--- src/rtl/syn_load_arbiter.sv ---
// syn_load_arbiter: round-robin arbiter that sequences loads into one shared
// synchronous-load register. One requester is granted at a time, the register
// load/data pins are driven for exactly one cycle, then the winner is acked.
// A programmable idle gap separates consecutive services.
//
//   state  | meaning
//   -------+-----------------------------------------------------------
//   IDLE   | waiting for any req; winner and its data captured on grant
//   LOAD   | load=1 for one cycle, shared register captures load_data
//   ACK    | ack[grant_id]=1 for one cycle, rr pointer advances
//   GAP    | GAP_CYCLES idle cycles, req ignored (skipped when 0)
module syn_load_arbiter #(
  parameter int NREQ       = 4,
  parameter int W          = 4,
  parameter int GAP_CYCLES = 1,
  localparam int IW        = (NREQ > 1) ? $clog2(NREQ) : 1
) (
  input  logic              clk,
  input  logic              rst,
  input  logic [NREQ-1:0]   req,
  input  logic [NREQ*W-1:0] req_data,
  output logic [NREQ-1:0]   ack,
  output logic              load,
  output logic [W-1:0]      load_data,
  output logic [IW-1:0]     grant_id,
  output logic              busy
);

  typedef enum logic [1:0] {
    S_IDLE = 2'd0,
    S_LOAD = 2'd1,
    S_ACK  = 2'd2,
    S_GAP  = 2'd3
  } state_t;

  localparam logic [3:0] GAP_INIT = 4'(GAP_CYCLES);

  state_t        state;
  state_t        state_next;
  logic [IW-1:0] rr_ptr;
  logic [IW-1:0] rr_adv;
  logic [IW-1:0] winner;
  logic [W-1:0]  winner_data;
  logic          any_req;
  logic [3:0]    gap_cnt;

  // Winner search: first set req at or above rr_ptr, otherwise first set req
  // below it (wrap). Constant loop indices keep the data mux simple.
  always_comb begin
    winner      = '0;
    winner_data = '0;
    any_req     = 1'b0;
    for (int i = 0; i < NREQ; i++) begin
      if (!any_req && req[i] && (IW'(i) >= rr_ptr)) begin
        any_req     = 1'b1;
        winner      = IW'(i);
        winner_data = req_data[i*W +: W];
      end
    end
    for (int i = 0; i < NREQ; i++) begin
      if (!any_req && req[i]) begin
        any_req     = 1'b1;
        winner      = IW'(i);
        winner_data = req_data[i*W +: W];
      end
    end
  end

  // Pointer moves to the requester just after the one being acked.
  always_comb begin
    rr_adv = (grant_id == IW'(NREQ - 1)) ? '0 : grant_id + IW'(1);
  end

  // Next-state and output decode; load/ack/busy are pure functions of state.
  always_comb begin
    state_next = state;
    load       = 1'b0;
    ack        = '0;
    busy       = (state != S_IDLE);
    case (state)
      S_IDLE: begin
        if (any_req) state_next = S_LOAD;
      end
      S_LOAD: begin
        load       = 1'b1;
        state_next = S_ACK;
      end
      S_ACK: begin
        ack[grant_id] = 1'b1;
        state_next    = (GAP_CYCLES == 0) ? S_IDLE : S_GAP;
      end
      S_GAP: begin
        // Terminal count: the cycle where the counter would step to zero.
        if (gap_cnt <= 4'd1) state_next = S_IDLE;
      end
      default: state_next = S_IDLE;
    endcase
  end

  // State, grant capture, rr pointer and gap down-counter; reset wins.
  always_ff @(posedge clk) begin
    if (rst) begin
      state     <= S_IDLE;
      rr_ptr    <= '0;
      gap_cnt   <= '0;
      grant_id  <= '0;
      load_data <= '0;
    end else begin
      state <= state_next;
      case (state)
        S_IDLE: begin
          if (any_req) begin
            grant_id  <= winner;
            load_data <= winner_data;
          end
        end
        S_ACK: begin
          rr_ptr  <= rr_adv;
          gap_cnt <= GAP_INIT;
        end
        S_GAP: begin
          if (gap_cnt != 4'd0) gap_cnt <= gap_cnt - 4'd1;
        end
        default: ;
      endcase
    end
  end

endmodule

--- config.mk ---
export PLATFORM = asap7
export DESIGN_NAME = syn_load_arbiter
export DESIGN_NICKNAME = d
export VERILOG_FILES = /design/src/rtl/syn_load_arbiter.sv
export SDC_FILE = /design/constraint.sdc
export NUM_CORES = 1
export LEC_CHECK = 0
export ABC_AREA = 1
export BUFFER_PORTS_ARGS = -buffer_cell BUFx2_ASAP7_75t_R
export CAP_MARGIN = 20
export CORE_UTILIZATION = 25
export CORNER = BC
export CTS_BUF_LIST = BUFx4_ASAP7_75t_R
export CTS_CLUSTER_DIAMETER = 5
export CTS_CLUSTER_SIZE = 25
export DETAILED_ROUTE_END_ITERATION = 12
export MAX_ROUTING_LAYER = M5
export RECOVER_POWER = 50
export SYNTH_ARGS = -nofsm -noshare
export SYNTH_HDL_FRONTEND = slang
export SYNTH_SLANG_ARGS = --single-unit
--- constraint.sdc ---
# times in ps, capacitances in fF
create_clock -name clk -period 290 [get_ports clk]
set_input_delay 14.5 -clock clk [delete_from_list [all_inputs] [get_ports clk]]
set_output_delay 14.5 -clock clk [all_outputs]
set_load 1 [all_outputs]
--- asap7_excerpts/config.mk ---
# Some lines of asap7/config.mk
# A value set with ?= is a default, which the design's own settings replace.
export DONT_USE_CELLS          = *x1p*_ASAP7* *xp*_ASAP7*
export DONT_USE_CELLS          += SDF* ICG*
export IO_PLACER_H             ?= M4
export IO_PLACER_V             ?= M5
export MIN_ROUTING_LAYER       ?= M2
export MIN_CLK_ROUTING_LAYER   ?= M4
export MAX_ROUTING_LAYER       ?= M7
--- asap7_excerpts/tech.lef ---
# Some lines of asap7/lef/asap7_tech_1x_201209.lef
LAYER M2
  TYPE ROUTING ;
  DIRECTION HORIZONTAL ;
  WIDTH 0.018 ;
  PITCH 0.045 0.036 ;
END M2
LAYER M3
  TYPE ROUTING ;
  DIRECTION VERTICAL ;
  PITCH 0.036 ;
  WIDTH 0.018 ;
END M3
LAYER M4
  TYPE ROUTING ;
  DIRECTION HORIZONTAL ;
  PITCH 0.048 ;
  WIDTH 0.024 ;
END M4
LAYER M5
  TYPE ROUTING ;
  DIRECTION VERTICAL ;
  PITCH 0.048 ;
  WIDTH 0.024 ;
END M5
LAYER M6
  TYPE ROUTING ;
  DIRECTION HORIZONTAL ;
  PITCH 0.064 ;
  WIDTH 0.032 ;
END M6
LAYER M7
  TYPE ROUTING ;
  DIRECTION VERTICAL ;
  PITCH 0.064 ;
  WIDTH 0.032 ;
  TYPE ROUTING ;
  DIRECTION VERTICAL ;
END M7
# Some lines of asap7/lef/asap7sc7p5t_28_R_1x_220121a.lef
SITE asap7sc7p5t
  CLASS CORE ;
  SIZE 0.054 BY 0.270 ;
END asap7sc7p5t
--- asap7_excerpts/setRC.tcl ---
# Some lines of asap7/setRC.tcl
# kohm/um and fF/um, for estimates until the routed wires are extracted.
set_layer_rc -layer M2 -resistance 4.62311E-02 -capacitance 1.84542E-01
set_layer_rc -layer M3 -resistance 3.63251E-02 -capacitance 1.53955E-01
set_layer_rc -layer M4 -resistance 2.03083E-02 -capacitance 1.89434E-01
set_layer_rc -layer M5 -resistance 1.93005E-02 -capacitance 1.71593E-01
set_layer_rc -layer M6 -resistance 1.18619E-02 -capacitance 1.76146E-01
set_layer_rc -layer M7 -resistance 1.25311E-02 -capacitance 1.47030E-01
set_wire_rc -signal -resistance 3.23151E-02 -capacitance 1.73323E-01
set_wire_rc -clock -resistance 5.13971E-02 -capacitance 1.44549E-01
--- asap7_excerpts/cells.lib ---
/* Parts of the Liberty data used for synthesis and timing (excerpt, values as in the source). It
   holds, for a selection of cell families, the type with the most total area after synthesis of run
   1. It also covers part of the worst setup path after synthesis of run 1. Delay tables are given
   for some arcs of that path, cut to the rows and columns near its slews and loads. All files have
   the units and conditions of the first. Everything else is left out. */
/* asap7/lib/NLDM/asap7sc7p5t_INVBUF_RVT_FF_nldm_220122.lib.gz */
library (asap7sc7p5t_INVBUF_RVT_FF_nldm_211120) {
  delay_model : table_lookup;
  capacitive_load_unit (1,ff);
  leakage_power_unit : "1pW";
  time_unit : "1ps";
  voltage_unit : "1V";
  nom_temperature : 0;
  nom_voltage : 0.77;
  operating_conditions (PVT_0P77V_0C) {
    process : 1;
    temperature : 0;
    voltage : 0.77;
  }
  cell (INVx1_ASAP7_75t_R) {
    area : 0.04374;
    leakage_power () {
      value : 32.6162;
    }
    pin (Y) {
      direction : output;
      function : "!A";
    }
    pin (A) {
      direction : input;
      capacitance : 0.683716;
      rise_capacitance : 0.683678;
      fall_capacitance : 0.683716;
    }
  }
}
/* asap7/lib/NLDM/asap7sc7p5t_OA_RVT_FF_nldm_211120.lib.gz */
library (asap7sc7p5t_OA_RVT_FF_nldm_211120) {
  lu_table_template (delay_template_7x7_x1) {
    variable_1 : input_net_transition;
    variable_2 : total_output_net_capacitance;
  }
  cell (OA21x2_ASAP7_75t_R) {
    area : 0.10206;
    pin (Y) {
      direction : output;
      function : "(A1 * B) + (A2 * B)";
      timing () {
        related_pin : "A1";
        timing_sense : positive_unate;
        timing_type : combinational;
        cell_rise (delay_template_7x7_x1) {
          index_1 ("5, 10, 20, 40");
          index_2 ("1.44, 2.88");
          values ( \
            "15.7801, 18.3333", \
            "17.2546, 19.8084", \
            "20.0816, 22.6091", \
            "24.225, 26.8158" \
          );
        }
      }
    }
    pin (A1) {
      direction : input;
      capacitance : 0.618357;
      rise_capacitance : 0.61012;
      fall_capacitance : 0.618357;
    }
    pin (A2) {
      direction : input;
      capacitance : 0.64849;
      rise_capacitance : 0.64849;
      fall_capacitance : 0.648421;
    }
    pin (B) {
      direction : input;
      capacitance : 0.636321;
      rise_capacitance : 0.636321;
      fall_capacitance : 0.629252;
    }
  }
}
/* asap7/lib/NLDM/asap7sc7p5t_SIMPLE_RVT_FF_nldm_211120.lib.gz */
library (asap7sc7p5t_SIMPLE_RVT_FF_nldm_250407) {
  lu_table_template (delay_template_7x7) {
    variable_1 : input_net_transition;
    variable_2 : total_output_net_capacitance;
  }
  cell (NAND2x1_ASAP7_75t_R) {
    area : 0.08748;
    cell_leakage_power : 73.0228;
    leakage_power () {
      value : 73.0228;
    }
    pin (Y) {
      direction : output;
      function : "(!A) + (!B)";
      timing () {
        related_pin : "A";
        timing_sense : negative_unate;
        timing_type : combinational;
        cell_fall (delay_template_7x7) {
          index_1 ("10, 20, 40");
          index_2 ("2.88, 5.76");
          values ( \
            "11.166, 17.006", \
            "12.9468, 19.0134", \
            "15.4823, 22.4075" \
          );
        }
      }
    }
    pin (A) {
      direction : input;
      capacitance : 1.07898;
      rise_capacitance : 1.07898;
      fall_capacitance : 1.04531;
    }
    pin (B) {
      direction : input;
      capacitance : 1.08055;
      rise_capacitance : 1.07894;
      fall_capacitance : 1.08055;
    }
  }
  cell (NOR2x1_ASAP7_75t_R) {
    area : 0.08748;
    cell_leakage_power : 45.8729;
    leakage_power () {
      value : 45.8729;
    }
    pin (Y) {
      direction : output;
      function : "(!A * !B)";
    }
    pin (A) {
      direction : input;
      capacitance : 1.08944;
      rise_capacitance : 1.05275;
      fall_capacitance : 1.08944;
    }
    pin (B) {
      direction : input;
      capacitance : 1.10419;
      rise_capacitance : 1.10419;
      fall_capacitance : 1.10223;
    }
  }
  cell (NOR2x2_ASAP7_75t_R) {
    area : 0.1458;
    pin (Y) {
      direction : output;
      function : "(!A * !B)";
      timing () {
        related_pin : "B";
        timing_sense : negative_unate;
        timing_type : combinational;
        cell_fall (delay_template_7x7) {
          index_1 ("10, 20, 40, 80");
          index_2 ("5.76, 11.52");
          values ( \
            "12.7118, 19.545", \
            "15.7468, 22.679", \
            "20.1329, 28.7236", \
            "26.023, 37.358" \
          );
        }
      }
    }
    pin (A) {
      direction : input;
      capacitance : 2.10831;
      rise_capacitance : 2.03878;
      fall_capacitance : 2.10831;
    }
    pin (B) {
      direction : input;
      capacitance : 2.22658;
      rise_capacitance : 2.22658;
      fall_capacitance : 2.22236;
    }
  }
}
/* asap7/lib/NLDM/asap7sc7p5t_SEQ_RVT_FF_nldm_220123.lib */
library (asap7sc7p5t_SEQ_RVT_FF_nldm_220123) {
  lu_table_template (delay_template_7x7) {
    variable_1 : input_net_transition;
    variable_2 : total_output_net_capacitance;
  }
  cell (DFFHQNx1_ASAP7_75t_R) {
    area : 0.2916;
    leakage_power () {
      value : 150.698;
    }
    pin (QN) {
      direction : output;
      function : "IQN";
      timing () {
        related_pin : "CLK";
        timing_sense : non_unate;
        timing_type : rising_edge;
        cell_rise (delay_template_7x7) {
          index_1 ("5, 10, 20");
          index_2 ("2.88, 5.76");
          values ( \
            "42.5329, 51.6495", \
            "44.0722, 53.2093", \
            "46.6707, 55.7888" \
          );
        }
      }
    }
    pin (CLK) {
      direction : input;
      capacitance : 0.52201;
      rise_capacitance : 0.517449;
      fall_capacitance : 0.52201;
    }
    pin (D) {
      direction : input;
      capacitance : 0.62135;
      rise_capacitance : 0.62135;
      fall_capacitance : 0.619256;
    }
    ff (IQN,IQNN) {
      clocked_on : "CLK";
      next_state : "!D";
    }
  }
}
# Use of the excerpt's cells after synthesis of run 1
# cell count total_area_um2
set synth_cells_by_type {}
lappend synth_cells_by_type {DFFHQNx1 14 4.082}
lappend synth_cells_by_type {NAND2x1 23 2.012}
lappend synth_cells_by_type {NOR2x1 22 1.925}
lappend synth_cells_by_type {INVx1 35 1.531}
lappend synth_cells_by_type {OA21x2 8 0.816}
lappend synth_cells_by_type {NOR2x2 2 0.292}
lappend synth_cells_by_type {{types not in the excerpt (17)} 62 7.567}
lappend synth_cells_by_type {{all cells} 166 18.225}

# Slew, load and delay along the worst setup path after synthesis of run 1
# OpenSTA, ideal clock, no wires.
dict set report synth_path_start {
  path_type {reg-to-reg}
  launch_clock_arrival_ps 0.0
}
# cell arc edge_in_out input_transition_ps load_fF arc_delay_ps t_out_ps
set synth_arcs {}
lappend synth_arcs {DFFHQNx1 {CLK -> QN} {rise -> rise} 0.0 4.02 44.6 44.6}
lappend synth_arcs {NAND2x1 {A -> Y} {rise -> fall} 32.3 3.26 15.4 60.0}
lappend synth_arcs {OAI21x1 {A2 -> Y} {fall -> rise} 21.2 8.59 31.7 91.6}
lappend synth_arcs {NOR2x2 {B -> Y} {rise -> fall} 55.3 10.41 30.2 121.8}
lappend synth_arcs {NAND2x2 {B -> Y} {fall -> rise} 37.5 3.66 18.1 139.9}
lappend synth_arcs {NOR2x2 {B -> Y} {rise -> fall} 21.1 8.52 19.3 159.3}
lappend synth_arcs {NAND2x2 {B -> Y} {fall -> rise} 25.6 7.43 21.3 180.6}
lappend synth_arcs {OA21x2 {A1 -> Y} {rise -> rise} 28.2 0.61 20.3 200.9}
lappend synth_arcs {OA21x2 {A1 -> Y} {rise -> rise} 6.8 0.62 14.9 215.7}
dict set report synth_path_end {
  arrival_ps 215.7
  required_time_ps 274.9
  path_slack_ps 59.2
}

==> results of run 1 <==
==> cell usage after synthesis, drive strengths merged <==
cell type | number | area (sq um)
INV | 36 | 1.59
NAND2 | 25 | 2.30
NOR2 | 24 | 2.22
DFFHQN | 14 | 4.08
OAI21 | 13 | 1.52
AOI21 | 9 | 1.05
NAND3 | 9 | 1.44
NOR3 | 9 | 1.44
OA21 | 8 | 0.816
BUF | 5 | 0.423
AO21 | 4 | 0.350
AND2 | 2 | 0.175
AND3 | 2 | 0.175
OA211 | 2 | 0.233
AND4 | 1 | 0.102
AND5 | 1 | 0.117
OR3 | 1 | 0.0875
OR4 | 1 | 0.102
==> cell type report <==
class / instances / area [sq um] / share of cell area, %
clock buffer: 3 / 0.306 / 1.35
clock inverter: 1 / 0.0583 / 0.258
inverter: 36 / 1.59 / 7.03
multi-input combinational: 111 / 12.1 / 53.6
sequential: 14 / 4.08 / 18.1
tap: 62 / 1.81 / 7.99
timing repair buffer: 36 / 2.64 / 11.7
==> state kept, by name, summed over array words and instances (netlist names) <==
| signal | flops |
|---|---|
| gap_cnt | 4 |
| load_data | 4 |
| grant_id | 2 |
| rr_ptr | 2 |
| state | 2 |
==> per-layer routing <==
layer  vias to the layer above  track usage, %  routed length [microns]
M1                         592               -                        -
M2                         674            9.16                      147
M3                          47            7.60                      156
M4                          19            1.72                       20
M5                           0            1.37                       15
M6                           0               -                        0
M7                           -               -                        0
==> power groups by stage <==
stage	Clock, mW	Sequential [mW]	Combinational (mW)
global route	0.0548	0.0859	0.0847
finish	0.0520	0.0856	0.0801
CTS	0.0527	0.0856	0.0812
floorplan	0	0.0865	0.0624
global placement	0	0.0879	0.0802
detailed placement	0	0.0879	0.0804
==> cell families (layout without fill, tap and decap cells) <==
group	after synthesis	count (layout)	synth area share, %
AOI/OAI and AO/OA	36	36	21.8
buffers and inverters	41	76	11.0
DFF	14	14	22.4
and+or+nand+nor	75	75	44.8
==> how the worst min path moves through the flow <==
stage | endpoint | cells after the start | slack, ps | start
floorplan | grant_id[0] | 1 | 9 | rst
global placement | grant_id[1] | 2 | 27 | rst
detailed placement | grant_id[1] | 2 | 27 | rst
CTS | state[0] | 3 | 10 | req[2]
global route | state[0] | 3 | 9 | req[2]
finish | grant_id[0] | 4 | 10 | rst
==> critical path, stage by stage (launching register included) <==
cell	delay, ps
DFFHQNx1_ASAP7_75t_R	49
NAND2x1_ASAP7_75t_R	16
OAI21x1_ASAP7_75t_R	33
NOR2x2_ASAP7_75t_R	32
NAND2x2_ASAP7_75t_R	19
NOR3x1_ASAP7_75t_R	12
AOI21x1_ASAP7_75t_R	38
INVx1_ASAP7_75t_R	20
NAND2x1_ASAP7_75t_R	13
AOI21x1_ASAP7_75t_R	8
==> metrics.sh, run 1 <==
POSTSYNTHNETCOUNT=188
SYNTH_AREA_SQ_UM=18.2
MAXCAPVIOLCOUNT=0
ROUTED_VIA_DENSITY=5.06
CTS-HOLD-FIX-BUFFERS=2
GRT_FIRST_PASS_WIRELENGTH_MICRONS=592
CLK_TRANSITION_REPORTED_PATHS_PS=14
CTS_TREE='built'
CRITPATHCAPTURE='grant_id[0]'
CRITICAL_PATH.MAX_FANOUT=10
CLOCK_SINK_COUNT=14
CLOCK-SKEW-FINAL_PS=1.31
POWER.SHARE.SWITCHING_PCT=37.0
DRT_FIRST_ITER_VIOLATIONS=8
FP.COREAREA_SQ_UM=71.0
COMBINATIONAL_POWER_SHARE_PCT=36.8
SETUP_TOTAL_NEGATIVE_SLACK_PS=0
P_SEQ_SHARE_PCT=39.3
DRT_PRE_ANTENNA_ITERS=3
PORT_BUFFERS=33
WL_PER_CELL_MICRONS=1.29
FINAL_CRITICAL_PATH_SETUP_SLACK_PS=47.1
WORST_PATH_REQUIRED_PS=327
LAYOUTNONFILLERINSTCOUNT=263
PLACE_CONGESTION=0.559
WORST-R2R-SETUP-SLACK_PS=47
POST-CTS-SETUP-BUFFER-COUNT=0
TIMING.SLEW.HEADROOM_PCT=77.1
PLACE_WS_PS=38.7
DPL.HPWL_MICRONS=300
PWR-SHARE-CLK_PCT=23.9
POST_ROUTE_CELLS_DRIVE_ABOVE_1_SHARE_PCT=28.4
TIMING.CRITICAL_PATH.TO_TYPE='flop'
MAXCLOCKFREQUENCY_MHz=4120
LAYOUT.FILLER_CELLS=378
DIE_WIDTH_MICRONS=10.5
UTILIZATION_AFTER_LAYOUT_PCT=31.9
PLACEMENTROWS=31
FINISH.NET_COUNT=224
SWITCHING_POWER_mW=0.0805
OUTCOME='completed'
FINAL_CELL_AREA_SQ_UM=22.6
TIMING.FINAL.CRIT_SHARE_PCT=83.8
GRT_USE_TOTAL_PCT=5.29
PLACED_INSTANCE_AREA_SQ_UM=22.1
GRT_REMAINING_OVERFLOW=0
TIGHTESTPINTRANSITION_PS=73.4
POWER_mW=0.218
FINAL_CELL_MIX='35 x INVx1_ASAP7_75t_R, 35 x BUFx2_ASAP7_75t_R, 23 x NAND2x1_ASAP7_75t_R'
SYNTHDISTINCTLIBCELLS=23
INITIAL_UTILIZATION_PCT=25.7
IO-PIN-COUNT=34
DRT.ANTENNA.VIOLATING_NETS=0
FINALWORSTPATHREQUIREDPERIOD_PS=243
AREA_GROWTH_SYN_TO_LAYOUT_PCT=24.1
INTERNAL-POWER_mW=0.137
RR_WORST_DEPTH=9
R2R_START='rr_ptr[1]'
MAXSLEWVIOLCOUNT=0
NUMBER_OF_GLOBAL_ROUTE_VIAS_BEFORE_REPAIR=1321
SYNTH-SEQ-AREA-SHARE_PCT=22.4
RSZ0062_AT_GRT='false'
LEAKAGEPOWER_nW=12.4
CP_DATA_ARRIVAL_TIME_PS=280
YS_SEQ_ELEMENTS=14
IR_DROP_V=0.00211
SETUP_VIOLATIONS=0
VIAS=1332
CELLPOWERDENSITY_mW_PER_MM2=9630
POST_SYNTH.CELL_AREA_AVG_SQ_UM=0.110
DRC=0
HTREE_NUM_LEVELS=1
FINAL-HOLD-VIOLATION-COUNT=0
WORST_R2R_ENDPOINT='grant_id[0]'
POSTSYNTHCELLCOUNT=166
SYNTH.YOSYS.WARNINGS=1
CLOCKBUFFERDEPTH=2
DESIGN.DIE.AREA_SQ_UM=111
INSERTEDDIODECOUNT=0
ROOT_BUFFER='BUFx4_ASAP7_75t_R'
DIE_H_MICRONS=10.5
WORST-SETUP-PATH-TYPE='reg -> reg'
STARTPOINT='rr_ptr[1]'
HP-CLASS='in -> reg'
RESIZED_CELLS_POST_CTS=0
DP_CELLS=257
GRT_START_MAX_NET_PINS=12
CTS_MADE_BUFFERS=3
WORST_SETUP_SP_TYPE='flop'
CLK-INSERTION-DELAY-LATE_PS=37
ROUTE.FINAL.WIRE_LENGTH_MICRONS=339
HOLD_SLACK_PS=10.0
(Power assumes the default switching activity.)
==> run 2, diff against run 1 <==
- clock period: 290 -> 250 ps (I/O delays scaled with it)
==> metrics.sh, run 2 (synthesis gave the netlist of run 1 again) <==
OUTCOME='completed'
FINISH.NET_COUNT=226
FINAL_CELL_MIX='35 x INVx1_ASAP7_75t_R, 35 x BUFx2_ASAP7_75t_R, 23 x NAND2x1_ASAP7_75t_R'
DRC=0
INSERTEDDIODECOUNT=0
ROUTE.FINAL.WIRE_LENGTH_MICRONS=341
TIMING.FINAL.CRIT_SHARE_PCT=87.3
ROUTE.M3.WL_MICRONS=161
DIE_WIDTH_MICRONS=10.5
POWER_mW=0.254
WL_M4_MICRONS=23
TIGHTESTPINTRANSITION_PS=72.1
WORST_SETUP_SP_TYPE='flop'
ROUTED_VIA_DENSITY=5.11
GRT_FIRST_PASS_WIRELENGTH_MICRONS=572
GRT_REMAINING_OVERFLOW=0
ROUTE.LAYER.M2.WL_MICRONS=145
CLOCK-SKEW-FINAL_PS=2.00
FP.COREAREA_SQ_UM=71.0
IR_DROP_V=0.00211
CRITICAL_PATH.N_BUFFERS_INVERTERS=1
TIMING.CRITICAL_PATH.TO_TYPE='flop'
CRITICAL_PATH.MAX_FANOUT=10
PORT_BUFFERS=33
GRT_USE_TOTAL_PCT=5.15
SLOWEST_STAGE='DFFHQNx1_ASAP7_75t_R'
PATH_CELLS='NAND2x1, OAI21x1, NOR2x2, NAND2x2, NOR3x1, AOI21x1, INVx1, NAND2x1, AOI21x1'
CLOCKBUFFERDEPTH=2
CP_DATA_ARRIVAL_TIME_PS=254
TIMING.CRITICAL_PATH.SLOWEST_CELL_DELAY_PS=50
MAXCLOCKFREQUENCY_MHz=4580
WORST_PATH_REQUIRED_PS=286
IO-PIN-COUNT=34
CTS_MADE_BUFFERS=3
ROOT_BUFFER='BUFx4_ASAP7_75t_R'
LEAKAGEPOWER_nW=12.5
CLOCK_SINK_COUNT=14
CELLPOWERDENSITY_mW_PER_MM2=11100
DRT_PRE_ANTENNA_ITERS=2
AREA_GROWTH_SYN_TO_LAYOUT_PCT=25.0
CLK-INSERTION-DELAY-LATE_PS=38
POST_ROUTE_CELLS_DRIVE_ABOVE_1_SHARE_PCT=29.1
CPLARGESTDELAYFAMILY='simple AND/OR/NAND/NOR gates'
VIAS=1354
TIMING.SLEW.HEADROOM_PCT=77.5
GRT_START_MAX_NET_PINS=12
DRT_FIRST_ITER_VIOLATIONS=2
DRT.ANTENNA.VIOLATING_NETS=0
POST-CTS-SETUP-BUFFER-COUNT=0
HP-CLASS='in -> reg'
DIE_H_MICRONS=10.5
MAXCAPVIOLCOUNT=0
HTREE_NUM_LEVELS=1
SETUP_VIOLATIONS=0
CTS_TREE='built'
DESIGN.DIE.AREA_SQ_UM=111
MAXSLEWVIOLCOUNT=0
FINAL-HOLD-VIOLATION-COUNT=0
WORST-SETUP-PATH-TYPE='reg -> reg'
RSZ0062_AT_GRT='false'
DPL.HPWL_MICRONS=298
RESIZED_CELLS_POST_CTS=0
FINALWORSTPATHREQUIREDPERIOD_PS=218
PLACEMENTROWS=31
INITIAL_UTILIZATION_PCT=25.7
REG_TOP3='gap_cnt (4), load_data (4)'
SETUP_TOTAL_NEGATIVE_SLACK_PS=0
NUMBER_OF_GLOBAL_ROUTE_VIAS_BEFORE_REPAIR=1316
PLACE_CONGESTION=0.566
WL_PER_CELL_MICRONS=1.29
CLK_TRANSITION_REPORTED_PATHS_PS=14
HOLD_SLACK_PS=7.72
==> run 2: cell count changes in the layout (fill, tap and decap cells not counted) <==
cell	change
BUFx3_ASAP7_75t_R	+2
==> run 2: path summary, 6_finish.rpt <==
check | endpoint | cells past startpoint | slack (ps) | from
max | grant_id[1] | 9 | 32 | rr_ptr[1]
min | grant_id[0] | 4 | 8 | rst
max reg2reg | grant_id[1] | 9 | 32 | rr_ptr[1]
min reg2reg | gap_cnt[3] | 2 | 43 | gap_cnt[3]
==> run 2: what timing repair did <==
| item | in CTS | in global routing |
|---|---|---|
| hold endpoints to repair | 3 | 0 |
| endpoints found under the setup margin | 0 | 0 |
| hold buffers | 2 | 0 |
==> run 2: where the power goes <==
| group | switching [mW] | total (mW) | internal (mW) |
|---|---|---|---|
| logic | 0.0581 | 0.0943 | 0.0362 |
| clock network | 0.0302 | 0.0602 | 0.0300 |
| registers | 0.00529 | 0.0993 | 0.0940 |
==> run 2: final cells by class <==
type                       instances  area [sq um]
tap                               62          1.81
inverter                          36          1.59
sequential                        14          4.08
multi-input combinational        111          12.1
fill                             373          48.2
timing repair buffer              38          2.81
clock inverter                     1        0.0583
clock buffer                       3         0.306
==> run 2: worst reg2reg max path, stage delays in order (launching register included) <==
cell	delay, ps
DFFHQNx1_ASAP7_75t_R	50
NAND2x1_ASAP7_75t_R	17
OAI21x1_ASAP7_75t_R	18
NOR2x2_ASAP7_75t_R	23
NAND2x2_ASAP7_75t_R	18
NOR3x1_ASAP7_75t_R	12
AOI21x1_ASAP7_75t_R	37
INVx1_ASAP7_75t_R	20
NAND2x1_ASAP7_75t_R	13
AOI21x1_ASAP7_75t_R	8
==> run 2: metal layers <==
layer	vias up	track usage [%]	part of all wire (%)
M1	596	-	-
M2	682	8.77	43
M3	57	7.79	47
M4	19	1.53	6.7
M5	0	1.14	3.2
M6	0	-	0
M7	-	-	0
==> run 2: stage by stage <==
stage          area [sq um]  utilization [%]  std cells  setup slack [ps]
5_1_grt                22.8             32.1        265              21.1
3_5_place_dp           22.3             31.4        259              25.6
3_3_place_gp           22.3             31.4        259              28.9
2_1_floorplan          18.2                -        166              19.2
4_1_cts                22.8             32.1        265              30.8
6_report               22.8             32.1        265              31.7
==> run 3, diff against run 2 <==
- CORE_UTILIZATION: 25 -> 40
- PLACE_DENSITY: not set -> 0.68
==> metrics.sh, run 3 (synthesis gave the netlist of run 1 again) <==
OUTCOME='completed'
GRT_USE_TOTAL_PCT=7.10
RSZ0062_AT_GRT='false'
NUMBER_OF_GLOBAL_ROUTE_VIAS_BEFORE_REPAIR=1298
DIE_H_MICRONS=8.75
FP.COREAREA_SQ_UM=43.4
HTREE_NUM_LEVELS=1
MAXCLOCKFREQUENCY_MHz=4550
TIGHTESTPINTRANSITION_PS=74.5
TIMING.CRITICAL_PATH.TO_TYPE='flop'
LAYOUTNONFILLERINSTCOUNT=251
FINISH.NET_COUNT=226
DPL.HPWL_MICRONS=284
GRT_START_MAX_NET_PINS=12
INITIAL_UTILIZATION_PCT=42.0
DRT.ANTENNA.VIOLATING_NETS=0
PWR-SHARE-CLK_PCT=23.3
DRT_FIRST_ITER_VIOLATIONS=6
WORST_PATH_REQUIRED_PS=287
CLK_TRANSITION_REPORTED_PATHS_PS=14
FINAL_CRITICAL_PATH_SETUP_SLACK_PS=30.0
ROOT_BUFFER='BUFx4_ASAP7_75t_R'
CLOCKBUFFERDEPTH=2
IR_DROP_V=0.00243
CLOCK_SINK_COUNT=14
CTS_TREE='built'
CLOCK-SKEW-FINAL_PS=1.95
DRT_PRE_ANTENNA_ITERS=2
ROUTE.FINAL.WIRE_LENGTH_MICRONS=321
PLACEMENTROWS=24
INTERNAL-POWER_mW=0.160
GRT_FIRST_PASS_WIRELENGTH_MICRONS=548
WORST_SETUP_SP_TYPE='flop'
FINAL_CELL_MIX='35 x INVx1_ASAP7_75t_R, 35 x BUFx2_ASAP7_75t_R, 23 x NAND2x1_ASAP7_75t_R'
RR_WORST_DEPTH=9
DIE_WIDTH_MICRONS=8.75
ROUTED_VIA_DENSITY=5.33
TIMING.FINAL.CRIT_SHARE_PCT=88.0
IO-PIN-COUNT=34
DESIGN.DIE.AREA_SQ_UM=76.6
RESIZED_CELLS_POST_CTS=0
VIAS=1339
COMBINATIONAL_POWER_SHARE_PCT=37.3
SETUP_VIOLATIONS=0
SETUP_TOTAL_NEGATIVE_SLACK_PS=0
CP_DATA_ARRIVAL_TIME_PS=257
CELLPOWERDENSITY_mW_PER_MM2=11300
DRC=0
PLACE_WS_PS=24.0
MULTIINPUTGATEAREA_SQ_UM=12.1
P_SEQ_SHARE_PCT=39.4
WL_PER_CELL_MICRONS=1.28
REG_TOP3='gap_cnt (4), load_data (4)'
PORT_BUFFERS=33
AREA_GROWTH_SYN_TO_LAYOUT_PCT=22.8
POST_ROUTE_CELLS_DRIVE_ABOVE_1_SHARE_PCT=29.1
FF_LATCH_AREA_SQ_UM=4.08
GRT_REMAINING_OVERFLOW=0
POWER.SHARE.SWITCHING_PCT=36.4
WHS_PATH_DEPTH=4
MAXCAPVIOLCOUNT=0
LAYOUT.FILLER_CELLS=256
TIMING.SLEW.HEADROOM_PCT=76.7
INSERTEDDIODECOUNT=0
CLK-INSERTION-DELAY-LATE_PS=37
DP_CELLS=245
SWITCHING_POWER_mW=0.0916
PLACE_CONGESTION=0.540
LEAKAGEPOWER_nW=12.5
HP-CLASS='in -> reg'
MAXSLEWVIOLCOUNT=0
CRITICAL_PATH.MAX_FANOUT=10
CTS_MADE_BUFFERS=3
FINAL-HOLD-VIOLATION-COUNT=0
WORST-SETUP-PATH-TYPE='reg -> reg'
HOLD_SLACK_PS=8.36
FINALWORSTPATHREQUIREDPERIOD_PS=220
==> run 3: what timing repair did <==
action	CTS	global route
hold endpoints to repair	3	0
hold buffers	2	0
setup buffers	0	0
==> run 3: metrics by stage <==
stage	utilization, %	area [sq um]	power, mW
3_3_place_gp	50.4	21.9	0.196
2_1_floorplan	-	18.2	0.173
5_1_grt	51.6	22.4	0.261
3_5_place_dp	50.4	21.9	0.196
6_report	51.6	22.4	0.252
4_1_cts	51.6	22.4	0.254
==> run 3: worst max-delay path, stage by stage, from the launching register on <==
cell	delay [ps]
DFFHQNx1_ASAP7_75t_R	50
NAND2x1_ASAP7_75t_R	16
OAI21x1_ASAP7_75t_R	18
NOR2x2_ASAP7_75t_R	23
NAND2x2_ASAP7_75t_R	17
NOR3x1_ASAP7_75t_R	12
AOI21x1_ASAP7_75t_R	38
INVx1_ASAP7_75t_R	20
NAND2x1_ASAP7_75t_R	13
AOI21x1_ASAP7_75t_R	8
==> run 3: power groups by stage <==
stage	Clock [mW]	Sequential, mW	Combinational, mW
2_1_floorplan	0	0.100	0.0724
3_3_place_gp	0	0.102	0.0939
3_5_place_dp	0	0.102	0.0941
4_1_cts	0.0597	0.0992	0.0950
5_1_grt	0.0624	0.0995	0.0991
6_report	0.0587	0.0992	0.0939
==> run 3: area by class of cell <==
class | count | share of cell area, %
multi-input combinational | 111 | 54.2
timing repair buffer | 38 | 12.6
inverter | 36 | 7.10
tap | 48 | 6.25
clock inverter | 1 | 0.261
sequential | 14 | 18.2
clock buffer | 3 | 1.37
==> run 3: metal layers <==
| layer | GRT usage [%] | part of all wire, % | routed length [microns] |
|---|---|---|---|
| M7 | - | 0 | 0 |
| M6 | - | 0 | 0 |
| M5 | 2.41 | 5.6 | 18 |
| M4 | 1.23 | 4.0 | 13 |
| M3 | 10.8 | 47 | 152 |
| M2 | 12.0 | 43 | 137 |
==> run 3: final timing paths <==
path / from / endpoint / slack (ps)
setup reg to reg: rr_ptr[1] / grant_id[1] / 30
hold / removal: rst / grant_id[1] / 8
setup / recovery: rr_ptr[1] / grant_id[1] / 30
hold reg to reg: gap_cnt[3] / gap_cnt[3] / 42
